==> src/rtl/mux_4_1_rr_arb.sv <==
// Round-robin arbiter driving the select pins of a shared 4:1 mux.
// Optional grant hold limit enabled by defining MUX_ARB_HOLD_LIMIT_EN.
module mux_4_1_rr_arb #(
  parameter int MAX_HOLD = 8,
  parameter int CNT_W    = 4
) (
  input  logic       clk,
  input  logic       rst_n,
  input  logic [3:0] req,
  output logic [3:0] gnt,
  output logic       s1,
  output logic       s0,
  output logic       valid
);

  typedef enum logic {
    IDLE  = 1'b0,
    GRANT = 1'b1
  } state_t;

  state_t     state;
  logic [1:0] last;

  logic [2:0] pick_idle;
  logic [2:0] pick_next;
  logic [3:0] others;
  logic       owner_req;
  logic       do_grant;
  logic       go_idle;
  logic [1:0] grant_idx;

  // An illegal parameter set leaves this marker block in the elaborated hierarchy.
  if (MAX_HOLD < 2 || (2 ** CNT_W) <= MAX_HOLD) begin : g_bad_param_combo
  end

  // Returns {found, index} of the first candidate after base, wrapping mod 4.
  function automatic logic [2:0] rr_pick(input logic [3:0] cand, input logic [1:0] base);
    logic [2:0] res;
    logic [1:0] idx;
    res = 3'b000;
    for (int k = 1; k <= 4; k++) begin
      idx = base + 2'(k);
      if (!res[2] && cand[idx]) res = {1'b1, idx};
    end
    return res;
  endfunction

  // While granting, last always equals the owner, so gnt doubles as the owner mask.
  assign others    = req & ~gnt;
  assign owner_req = |(req & gnt);
  assign pick_idle = rr_pick(req, last);
  assign pick_next = rr_pick(others, last);

`ifdef MUX_ARB_HOLD_LIMIT_EN
  localparam logic [CNT_W-1:0] HOLD_LAST = CNT_W'(MAX_HOLD - 1);

  logic [CNT_W-1:0] hold_cnt;
  logic             hold_expired;

  assign hold_expired = (hold_cnt == HOLD_LAST);

  // Counter clears on each new grant and saturates once the hold window is used up.
  always_ff @(posedge clk or negedge rst_n) begin
    if (!rst_n) begin
      hold_cnt <= '0;
    end else if (do_grant) begin
      hold_cnt <= '0;
    end else if (state == GRANT && !hold_expired) begin
      hold_cnt <= hold_cnt + 1'b1;
    end
  end
`endif

  always_comb begin
    do_grant  = 1'b0;
    go_idle   = 1'b0;
    grant_idx = pick_idle[1:0];
    case (state)
      IDLE: begin
        do_grant = pick_idle[2];
      end
      GRANT: begin
        grant_idx = pick_next[1:0];
        if (!owner_req) begin
          do_grant = pick_next[2];
          go_idle  = !pick_next[2];
        end
`ifdef MUX_ARB_HOLD_LIMIT_EN
        else if (hold_expired && pick_next[2]) begin
          do_grant = 1'b1;
        end
`endif
      end
      default: begin
        go_idle = 1'b1;
      end
    endcase
  end

  // Selects keep their last value when going idle so the mux output does not glitch.
  always_ff @(posedge clk or negedge rst_n) begin
    if (!rst_n) begin
      state <= IDLE;
      last  <= 2'd3;
      gnt   <= 4'b0000;
      s1    <= 1'b0;
      s0    <= 1'b0;
      valid <= 1'b0;
    end else if (do_grant) begin
      state <= GRANT;
      last  <= grant_idx;
      gnt   <= 4'b0001 << grant_idx;
      s1    <= grant_idx[1];
      s0    <= grant_idx[0];
      valid <= 1'b1;
    end else if (go_idle) begin
      state <= IDLE;
      gnt   <= 4'b0000;
      valid <= 1'b0;
    end
  end

  a_onehot : assert property (@(posedge clk) disable iff (!rst_n) $onehot0(gnt));
  a_valid  : assert property (@(posedge clk) disable iff (!rst_n) valid == (gnt != 4'b0000));
  a_select : assert property (@(posedge clk) disable iff (!rst_n)
                              valid |-> (gnt == (4'b0001 << {s1, s0})));

endmodule

==> config.mk <==
export PLATFORM = asap7
export DESIGN_NAME = mux_4_1_rr_arb
export DESIGN_NICKNAME = d
export VERILOG_FILES = /design/src/rtl/mux_4_1_rr_arb.sv
export SDC_FILE = /design/constraint.sdc
export NUM_CORES = 1
export LEC_CHECK = 0
export BUFFER_PORTS_ARGS = -buffer_cell BUFx2_ASAP7_75t_R
export CAP_MARGIN = 20
export CORE_UTILIZATION = 30
export CORNER = TC
export DETAILED_ROUTE_END_ITERATION = 7
export SYNTH_ARGS = -nofsm -noshare
export SYNTH_HDL_FRONTEND = slang
export SYNTH_SLANG_ARGS = --single-unit
==> constraint.sdc <==
# times in ps, capacitances in fF
create_clock -name clk -period 355 [get_ports clk]
set_clock_uncertainty 15 [all_clocks]
set_input_delay 35.5 -clock clk [delete_from_list [all_inputs] [get_ports clk]]
set_output_delay 35.5 -clock clk [all_outputs]
set_load 3 [all_outputs]
==> results of run 1 <==
-- sequential cells by signal (all words and copies together) (netlist names) --
name   cells
state      1
last       2
s1         1
s0         1
gnt        4
-- cell type report --
class | count | area share
tie cells | 9 | 0.0273
clock buffers | 4 | 0.0294
multi-input cells | 66 | 0.491
repair buffers | 16 | 0.0830
flip-flops and latches | 9 | 0.237
inverters | 13 | 0.0395
well taps | 46 | 0.0931
-- critical path, delay by kind of cell (launching register included) --
kind | cells | cell delay, ps
AOI/OAI and AO/OA | 4 | 137
buffers and inverters | 1 | 30
and+or+nand+nor | 2 | 41
DFF | 1 | 62
-- cell usage after synthesis (all sizes together) --
library cell | count | area share
AND3 | 4 | 0.029
OR5 | 1 | 0.011
TIEHI | 1 | 0.0036
OA33 | 1 | 0.012
OA31 | 1 | 0.018
OA21 | 7 | 0.060
AND4 | 5 | 0.043
OR4 | 2 | 0.018
AO221 | 1 | 0.012
NAND2 | 9 | 0.070
NOR2 | 3 | 0.022
DFFASRHQN | 9 | 0.28
OA211 | 4 | 0.039
OR2 | 2 | 0.015
AO222 | 2 | 0.029
INV | 13 | 0.047
AOI21 | 1 | 0.0097
OAI22 | 1 | 0.012
OAI21 | 2 | 0.019
AND2 | 6 | 0.053
AO32 | 5 | 0.049
OR3 | 1 | 0.0073
AO21 | 8 | 0.061
BUF | 7 | 0.075
-- metal layers --
metal,up-vias,share of wire,GRT usage
M3,60,0.51,0.105
M5,0,0.031,0.0135
M7,-,0,0
M4,11,0.069,0.0140
M6,0,0,0
M1,381,-,-
M2,553,0.38,0.101
-- repair_timing --
action                     4_1_cts  5_1_grt
setup endpoints to repair        0        0
hold endpoints to repair         9        0
resized for setup                0        0
hold buffers                     2        0
-- report_power, final --
part           internal (mW)  total (mW)  switching [mW]
Combinational         0.0766       0.159          0.0824
Sequential            0.0458      0.0543         0.00846
Clock                 0.0204      0.0316          0.0112
Total                  0.143       0.245           0.102
-- worst max path at each step --
stage	to	depth (start not counted)
global route	gnt[1]$_DFFE_PN0P_	7
floorplan	last[1]$_DFFE_PN1P_	7
global placement	last[1]$_DFFE_PN1P_	6
detailed placement	last[1]$_DFFE_PN1P_	7
finish	last[1]$_DFFE_PN1P_	7
CTS	last[1]$_DFFE_PN1P_	7
-- stage by stage --
stage | hold slack [ps] | power, mW | utilization | instances
2_1_floorplan | -6.17 | 0.191 | - | 104
3_3_place_gp | 22.5 | 0.212 | 0.356 | 157
3_5_place_dp | 22.9 | 0.213 | 0.356 | 157
4_1_cts | 6.20 | 0.245 | 0.370 | 163
5_1_grt | 5.91 | 0.254 | 0.370 | 163
6_report | 6.36 | 0.245 | 0.370 | 163
-- kinds of logic (layout without fill, tap and decap cells) --
| kind of cell | Yosys count | in the layout | synth area share |
|---|---|---|---|
| buffers and inverters | 20 | 33 | 0.123 |
| and+or+nand+nor | 33 | 33 | 0.269 |
| AOI/OAI and AO/OA | 33 | 33 | 0.321 |
| DFF | 9 | 9 | 0.284 |
| other | 1 | 9 | 0.00365 |
==> results summary, run 1 <==
The post-synthesis cell area is 12.0 sq um. At the pin with the least slew margin, the transition time is 76.5 ps. The register bit count reported by yosys came out at 9. The final design instance area without fill came out at 14.4 sq um. The total overflow reported by the global router came out at 0. In this run the deepest clock path goes through 2 buffers. Power spread over the standard cell area amounts to 17000 nW/um^2. The area added between synthesis and finish came out at 20.1%. The first-pass iteration count of the detailed router came out at 3. STA classifies the critical path startpoint as a flip-flop. TritonCTS built the clock tree. In the final timing run, aggregate negative setup slack is 0 ps. Setup repair after global routing left no endpoint under its margin. Registers take 3.41 sq um.

For this run, the number of Yosys warnings is 1. The largest vdd supply drop came out at 3.36 mV. The M4 wire length is 18 um.

By instance count, the cell type seen most on the critical path is OA211x2. The remaining max-slew budget at the tightest pin came out at 0.761. The worst setup path is captured at a flip-flop. The number of setup violations in the final report came out at 0. The cell leakage power came out at 9.58 nW. After floorplanning, the core was divided into 23 placement rows. Leaving out fill and tap cells, the most frequent cells in the layout are 17 x BUFx2, 13 x INVx1, 9 x DFFASRHQNx1, 9 x TIEHIx1, 8 x NAND2x1.

The M3 wire length came out at 134 um. The placed cell area is 13.8 sq um. The share of the clock period used by the worst path after layout came out at 0.814. The largest single stage delay on the critical path is 62 ps. The largest net degree at the start of global routing came out at 11. The tool flagged a number of max-cap violations equal to 0. In the final layout, the multi-input gates occupy 7.07 sq um. The detailed placement HPWL is 208 um.

The top achievable clock speed is 3.46 GHz. Walking the worst path, the cells encountered are BUFx3 > NOR2x1 > AND2x2 > OA211x2 > OA33x2 > OA211x2 > AO21x2. The classification of the worst setup path is reg2reg. The number of global-route vias before repair is 952.

The number of port buffers came out at 12. The endpoint required time on the critical path came out at 377 ps. The maximum fanout encountered on the critical timing path came out at 10. The number of top-level pins came out at 13.

On the critical path, the stage with the largest delay is an instance of DFFASRHQNx1. Clock-pin slew was measured on the worst setup and hold paths at 20 ps. The final count of pins violating max slew came out at 0. Leaving out fill and tap cells, the most frequent cell in the layout is BUFx2. The reg-to-reg critical path endpoint is last[1]$_DFFE_PN1P_.

The number of nets still failing antenna checks after routing is 0. In this run the horizontal extent of the chip is 8.32 um. CTS placed an instance of BUFx2 at the clock tree root. The run finished with clean final reports. In this run the post-CTS setup repair buffer count came out at 0.

The sink count of the clock tree came out at 9. Tracing the worst setup path back leads to its startpoint at last[1]$_DFFE_PN1P_. The number of fillers in the final layout came out at 204. The last weighted congestion value of the routability-driven placer came out at 0.520. The count of unique library cells instantiated by Yosys is 29. The DRC violation total after the first TritonRoute iteration came out at 40.

The data arrival time of the critical path is 311 ps. The final layout net count came out at 124. The cell count of the worst reg-to-reg path is 7. The wire length after detailed routing came out at 261 um. The number of CTS-inserted buffers is 3.

The worst setup timing slack at the placement stage is 67.6 ps. The average cell area after synthesis is 0.125 sq um. The tightest min-delay check is of the in2async type. The register-to-register setup slack is 66 ps.

After detailed routing, the average wire length per cell comes to 1.60 um. The final-report hold violation count is 0. The clock reaches the later pin of the worst-skew pair after 40 ps. The starting utilization of the core area came out at 0.308.

The antenna cell count came out at 0. The worst register-to-register path begins at last[1]$_DFFE_PN1P_. The least setup slack across all paths after layout came out at 65.9 ps. CTS built an H-tree with a depth of 1.

The minimum period implied by the final worst setup slack came out at 289 ps. The vertical extent of the die came out at 8.32 um. The total number of vias is 1005. The share of final-layout standard cells stronger than drive strength 1 came out at 0.410.

The ratio of routed vias to standard cells came out at 6.17. The area of the die came out at 69.3 sq um. The residual DRC count is 0. The total track usage is 0.0484. The total routed wire length on the M2 layer is 99 um.

The first global-routing pass estimated 420 um of wire. For this run, the register share of the synthesized area comes to 0.284. The placeable core region is 38.9 sq um. The synthesized instance count is 96.
Note: power is estimated with default switching activity, not from simulation.
==> run 2: changes to the inputs <==
Clock period 355 ps to 230 ps, I/O delays scaled along.
==> run 2 against run 1 <==
  * Cell count rose by 12%
  * Critical endpoint is now gnt[0]$_DFFE_PN0P_
  * Largest power group unchanged
  * Worst setup slack got worse by 120 ps
  * The run now ends with negative setup slack unresolved
  * Worst hold slack improved by 3.0 ps
  * Global-route usage rose by 0.22 points
==> results summary, run 2 (same netlist as run 1, synthesis figures left out) <==
The area added between synthesis and finish is 36.1%. Setup violations remaining at the end of the flow were counted as 8. The remaining max-slew budget at the tightest pin came out at 0.808.

The number of nets still failing antenna checks after routing is 0. The die is 8.32 um wide. The detailed placement HPWL came out at 227 um. In the layout the commonest cells are 19 x BUFx3, 18 x BUFx2, 13 x INVx1. The maximum buffer depth of the clock tree is 2. gnt holds more flip-flops than any other register. The worst hold path belongs to the class in2async. The area of the die is 69.3 sq um. The share of final-layout standard cells stronger than drive strength 1 is 0.511. The library cell used most frequently in the layout, excluding fill and tap cells, is BUFx3. The total track usage came out at 0.0506. The DRC violation total after the first TritonRoute iteration came out at 49. The largest vdd supply drop came out at 5.28 mV. The number of port buffers came out at 12. The last weighted congestion value of the routability-driven placer came out at 0.504. STA classifies the critical path startpoint as a flip-flop. The top achievable clock speed is 3.55 GHz. In this run the cell area measured after placement is 15.6 sq um. The total routed wire length on the M2 layer is 102 um. TritonCTS created 3 clock buffers. The largest net degree at the start of global routing came out at 10.

The maximum fanout encountered on the critical timing path came out at 9. The power density normalized to cell area came out at 25900 nW/um^2. The transition time at the pin with the least slew margin is 61.5 ps.

The clock-pin slew on the worst setup and hold paths came out at 21 ps. The worst register-to-register path begins at last[1]$_DFFE_PN1P_. The largest registers in the layout are gnt (4), last (2). The final reports fail on negative setup slack. The vertical extent of the die is 8.32 um. The number of global-route vias before repair is 1047.

In the final timing run, aggregate negative setup slack is -375 ps. The endpoint required time on the critical path came out at 236 ps. The filler-free cell count of the finished design is 183. The number of top-level pins is 13.

The final count of pins violating max slew came out at 0. The ratio of routed vias to standard cells is 5.76. TritonCTS built the clock tree. The starting utilization of the core area came out at 0.308. The M3 wire length is 142 um. CTS built an H-tree with a depth of 1. The wire length of the first global-routing pass is 445 um.

In the detailed route, the total length drawn on M4 is 17 um. The classification of the worst setup path is reg2reg. The worst hold margin came out at 9.38 ps. The placeable core region is 38.9 sq um. The run finished, with violations left.

The number of cells in the design after placement came out at 175. The site row count came out at 23. The max-capacitance violation count came out at 0. The total overflow left after global routing is 0.

The least setup slack across all paths after layout came out at -52.1 ps. The root buffer cell is BUFx2. The cell leakage power is 12.1 nW. The flip-flop count of the largest register after layout came out at 4. The first detailed-routing pass ran for 3 iterations.

For this run, design rule violations remaining after detail routing come to 0. The share of the clock period used by the worst path after layout is 1.23. Subtracting the final worst setup slack from the clock period gives 282 ps. The antenna cell count is 0. The design draws 0.423 mW. STA classifies the critical path endpoint as a flip-flop. At the end of the flow, the number of nets in the layout was 144. The clock net in this run drives a total of 9 sinks. The routed design has 271 um of wire.

The clock network latency to the later pin of the worst-skew pair is 40 ps. Setup repair after global routing could not meet its margin everywhere. The final-report hold violation count is 0.

Tracing the worst setup path back leads to its startpoint at last[1]$_DFFE_PN1P_. The total number of vias came out at 1054. The per-cell routed wire length is 1.48 um. The final design instance area without fill came out at 16.3 sq um. The data arrival time of the critical path came out at 288 ps.

Signal routing reaches up to M5.
==> run 2: cell types whose count changed in the layout (fill, tap and decap cells not counted), sizes merged <==
cell and delta:
BUF +20
==> run 2: final timing paths <==
kind,endpoint,slack (ps),cells after the start
max,gnt[0]$_DFFE_PN0P_,-52,7
min,gnt[2]$_DFFE_PN0P_,9,4
max reg2reg,gnt[0]$_DFFE_PN0P_,-52,7
min reg2reg,s0$_DFFE_PN0P_,59,2
max in group asynchronous,last[1]$_DFFE_PN1P_,155,4
min in group clk,state$_DFFE_PN0P_,12,2
==> run 2: area by class of cell <==
class / instances / area (sq um)
fillers: 197 / 22.6
multi-input cells: 66 / 7.14
flip-flops and latches: 9 / 3.41
repair buffers: 36 / 3.05
well taps: 46 / 1.34
inverters: 13 / 0.569
clock buffers: 4 / 0.423
tie cells: 9 / 0.394
==> run 2: stage by stage <==
step	utilization	worst slack, ps
5_1_grt	0.420	-58.5
3_5_place_dp	0.401	-50.4
6_report	0.420	-52.1
4_1_cts	0.419	-52.4
3_3_place_gp	0.401	-47.8
2_1_floorplan	-	-38.8
==> run 2: timing repair <==
action	4_1_cts	5_1_grt
resized for setup	0	1
endpoints found under the hold margin	9	0
gates cloned	0	0
setup buffers	1	0
pin swaps	0	3
hold buffers	3	0
setup endpoints to repair	8	8
==> run 2: per-layer routing <==
layer | vias up | GRT usage
M1 | 421 | -
M4 | 10 | 0.0146
M2 | 574 | 0.105
M5 | 0 | 0.0147
M7 | - | 0
M6 | 0 | 0
M3 | 49 | 0.110
==> run 2: power breakdown <==
group / internal, mW / switching [mW] / total [mW]
clock network: 0.0315 / 0.0178 / 0.0492
logic: 0.153 / 0.135 / 0.288
registers: 0.0707 / 0.0150 / 0.0857
total: 0.255 / 0.168 / 0.423
==> run 2: worst max-delay path, stage by stage (launching register included) <==
cell	delay (ps)
DFFASRHQNx1	65
BUFx6f	26
NOR2x2	11
AND2x2	21
OA211x2	30
OA33x2	45
OAI21x1	18
AO32x1	28
==> run 3: changes to the inputs <==
Settings changed: CELL_PAD_IN_SITES_DETAIL_PLACEMENT set to 0, CELL_PAD_IN_SITES_GLOBAL_PLACEMENT set to 1, CTS_BUF_LIST set to BUFx8_ASAP7_75t_R, PLACE_DENSITY_LB_ADDON set to 0.1.
Clock period 230 ps to 250 ps, I/O delays scaled along.
==> run 3 against run 2 <==
  * The flow still finishes with violations (negative setup slack)
  * First-iteration DRC count down 27%
  * Via count up 2.7%
  * Die area unchanged
  * Worst setup slack better by 23 ps
  * Clock-buffer cell count down 1
  * Critical path depth down 1
  * Cell count unchanged
  * Sequential power down 6.3%
  * Clock power up 21%
  * Global-route usage up 0.57 points
==> results summary, run 3 (same netlist as run 1, synthesis figures left out) <==
Traced cell by cell, the critical path runs through AND2x4 > AND3x1 > OR4x1 > OR3x1 > OA211x2 > AO21x2. For this block, the initial DRC count from the detailed router was 36. The register-to-register setup slack came out at -29 ps.

The share of the clock period used by the worst path after layout is 1.11. The starting utilization of the core area is 0.308. The cell-internal power came out at 0.257 mW. The area of the die came out at 69.3 sq um.

The max-capacitance violation count came out at 0. The worst setup timing slack at the placement stage came out at -27.9 ps. The cell count of the worst reg-to-reg path came out at 6. The repair_antennas step left the layout with diodes totalling 0. On the final layout, the worst hold slack is 0.0166 ps. After detailed routing, the average wire length per cell comes to 1.65 um. TritonCTS built the clock tree. The transition time at the pin with the least slew margin is 74.4 ps. The switching share of power came out at 0.381. For this design, the sink count on the clock tree is 9. Routability-driven placement finished with a final weighted congestion of 0.500. The worst register-to-register path begins at gnt[2]$_DFFE_PN0P_.

The area added between synthesis and finish is 38.8%. The endpoint required time on the critical path is 272 ps. The checks that failed: negative setup slack. Of the total power, combinational logic draws 0.664. The largest net degree at the start of global routing is 10. The placeable core region came out at 38.9 sq um. In this run the clock root is driven by a BUFx8.

The largest registers in the layout are gnt (4), last (2). The total routed wire length on the M2 layer is 132 um. The sequential group share of total power is 0.193. The net switching power is 0.158 mW. The share of final-layout standard cells stronger than drive strength 1 came out at 0.496. Wire segments on M3 add up to 145 um in the final route. The cell at the slowest stage of the critical path is DFFASRHQNx1. The detailed placement HPWL came out at 243 um. The reg-to-reg critical path endpoint is s1$_DFFE_PN0P_.

The total number of vias is 1082. The layout has 219 filler cells. The number of CTS-inserted buffers is 3. The total power of the final layout came out at 0.416 mW. The data arrival time of the critical path came out at 301 ps. The beginning of the critical path is gnt[2]$_DFFE_PN0P_. The final layout net count is 144.

The wire length of the first global-routing pass is 477 um. The wire length after detailed routing is 302 um. The least setup slack across all paths after layout came out at -28.7 ps.

The total overflow reported by the global router is 0. The remaining max-slew budget at the tightest pin came out at 0.767. The minimum period implied by the final worst setup slack came out at 279 ps. The flow ran to the end, but the final reports show violations.

The category of the worst setup path launch point is a flip-flop. The final-report hold violation count came out at 0. The delay of the slowest cell on the worst path came out at 68 ps.

For this run, the top clock speed supported by timing is 3.59 GHz. The number of gates resized after cts came out at 0. The most common cell after layout, fill and taps aside is BUFx3. After detailed routing, the number of remaining DRC violations is 0. The number of port buffers is 12.

Of the total power, the clock network draws 0.143. The number of global-route vias before repair is 998. The total track usage is 0.0563.

The number of top-level pins came out at 13. The vertical extent of the die is 8.32 um. The tightest min-delay check is of the in2async type. The most flop-heavy register is gnt.

The register with the most flip-flops in the layout has 4 of them. The critical path is of the reg2reg type. The power density normalized to cell area came out at 25000 nW/um^2. VDD sags by at most 4.68 mV. The ratio of routed vias to standard cells came out at 5.91. The clock passes through at most 2 buffers.

The H-tree depth came out at 1. The die is 8.32 um wide. The maximum fanout encountered on the critical timing path is 6. The clock network latency to the later pin of the worst-skew pair came out at 42 ps.

The final count of pins violating max slew came to 0. The kind of end point of the critical path is a flip-flop. The clock-pin slew on the worst setup and hold paths is 11 ps. The floorplan has 23 rows.

Setup repair after global routing could not meet its margin everywhere. Wire segments on M4 add up to 19 um in the final route. For this design the static power due to leakage is 12.6 nW. In the layout the commonest cells are 17 x BUFx3, 14 x INVx1, 14 x BUFx2. The end point of the critical path is s1$_DFFE_PN0P_. The number of nets still failing antenna checks after routing is 0. The number of setup violations in the final report came out at 8. The first-pass iteration count of the detailed router came out at 3.
## run 3: through the flow
step	cell area (sq um)	util	setup TNS, ps	instances
2_1_floorplan	12.4	-	-91.4	104
3_3_place_gp	15.8	0.407	-193	176
3_5_place_dp	15.8	0.407	-199	176
4_1_cts	16.6	0.426	-198	182
5_1_grt	16.7	0.428	-248	183
6_report	16.7	0.428	-199	183
## run 3: power groups by stage
| stage | combinational (mW) | sequential [mW] | clock [mW] |
|---|---|---|---|
| global placement | 0.271 | 0.0814 | 0 |
| finish | 0.276 | 0.0803 | 0.0593 |
| floorplan | 0.197 | 0.0761 | 0 |
| global route | 0.288 | 0.0816 | 0.0608 |
| detailed placement | 0.272 | 0.0815 | 0 |
| CTS | 0.274 | 0.0806 | 0.0596 |
## run 3: worst max-delay path, delay by kind of cell, from the launching register on
family | cells | cell delay [ps]
DFF | 1 | 68
AOI/OAI and AO/OA | 2 | 68
and+or+nand+nor | 4 | 121
## run 3: how the worst min path moves through the flow
| stage | cells after the start | end | slack (ps) | from |
|---|---|---|---|---|
| 2_1_floorplan | 0 | last[0]$_DFFE_PN1P_ | -17 | rst_n |
| 6_report | 3 | gnt[1]$_DFFE_PN0P_ | 0.02 | rst_n |
| 3_5_place_dp | 1 | gnt[1]$_DFFE_PN0P_ | 13 | rst_n |
| 5_1_grt | 3 | gnt[1]$_DFFE_PN0P_ | 3 | rst_n |
| 3_3_place_gp | 1 | gnt[1]$_DFFE_PN0P_ | 13 | rst_n |
| 4_1_cts | 3 | gnt[1]$_DFFE_PN0P_ | 0.4 | rst_n |
## run 3: layout make-up
class	count	area (sq um)	area share
clock inverter	1	0.0437	0.00263
multi-input combinational	66	7.13	0.428
clock buffer	3	0.525	0.0315
tie	9	0.394	0.0236
inverter	13	0.569	0.0342
tap	46	1.34	0.0806
timing repair buffer	36	3.24	0.194
sequential	9	3.41	0.205
## run 3: metal layers
| metal | GRT usage | share of wire | up-vias |
|---|---|---|---|
| M3 | 0.109 | 0.48 | 46 |
| M5 | 0.00897 | 0.013 | 0 |
| M4 | 0.0213 | 0.063 | 8 |
| M1 | - | - | 421 |
| M7 | 0 | 0 | - |
| M6 | 0 | 0 | 0 |
| M2 | 0.134 | 0.44 | 607 |
## run 3: timing repair
action                                 CTS  global route
setup endpoints to repair                8             8
pin swaps                                2             0
endpoints found under the hold margin    9             0
hold buffers                             2             0
setup buffers                            0             1
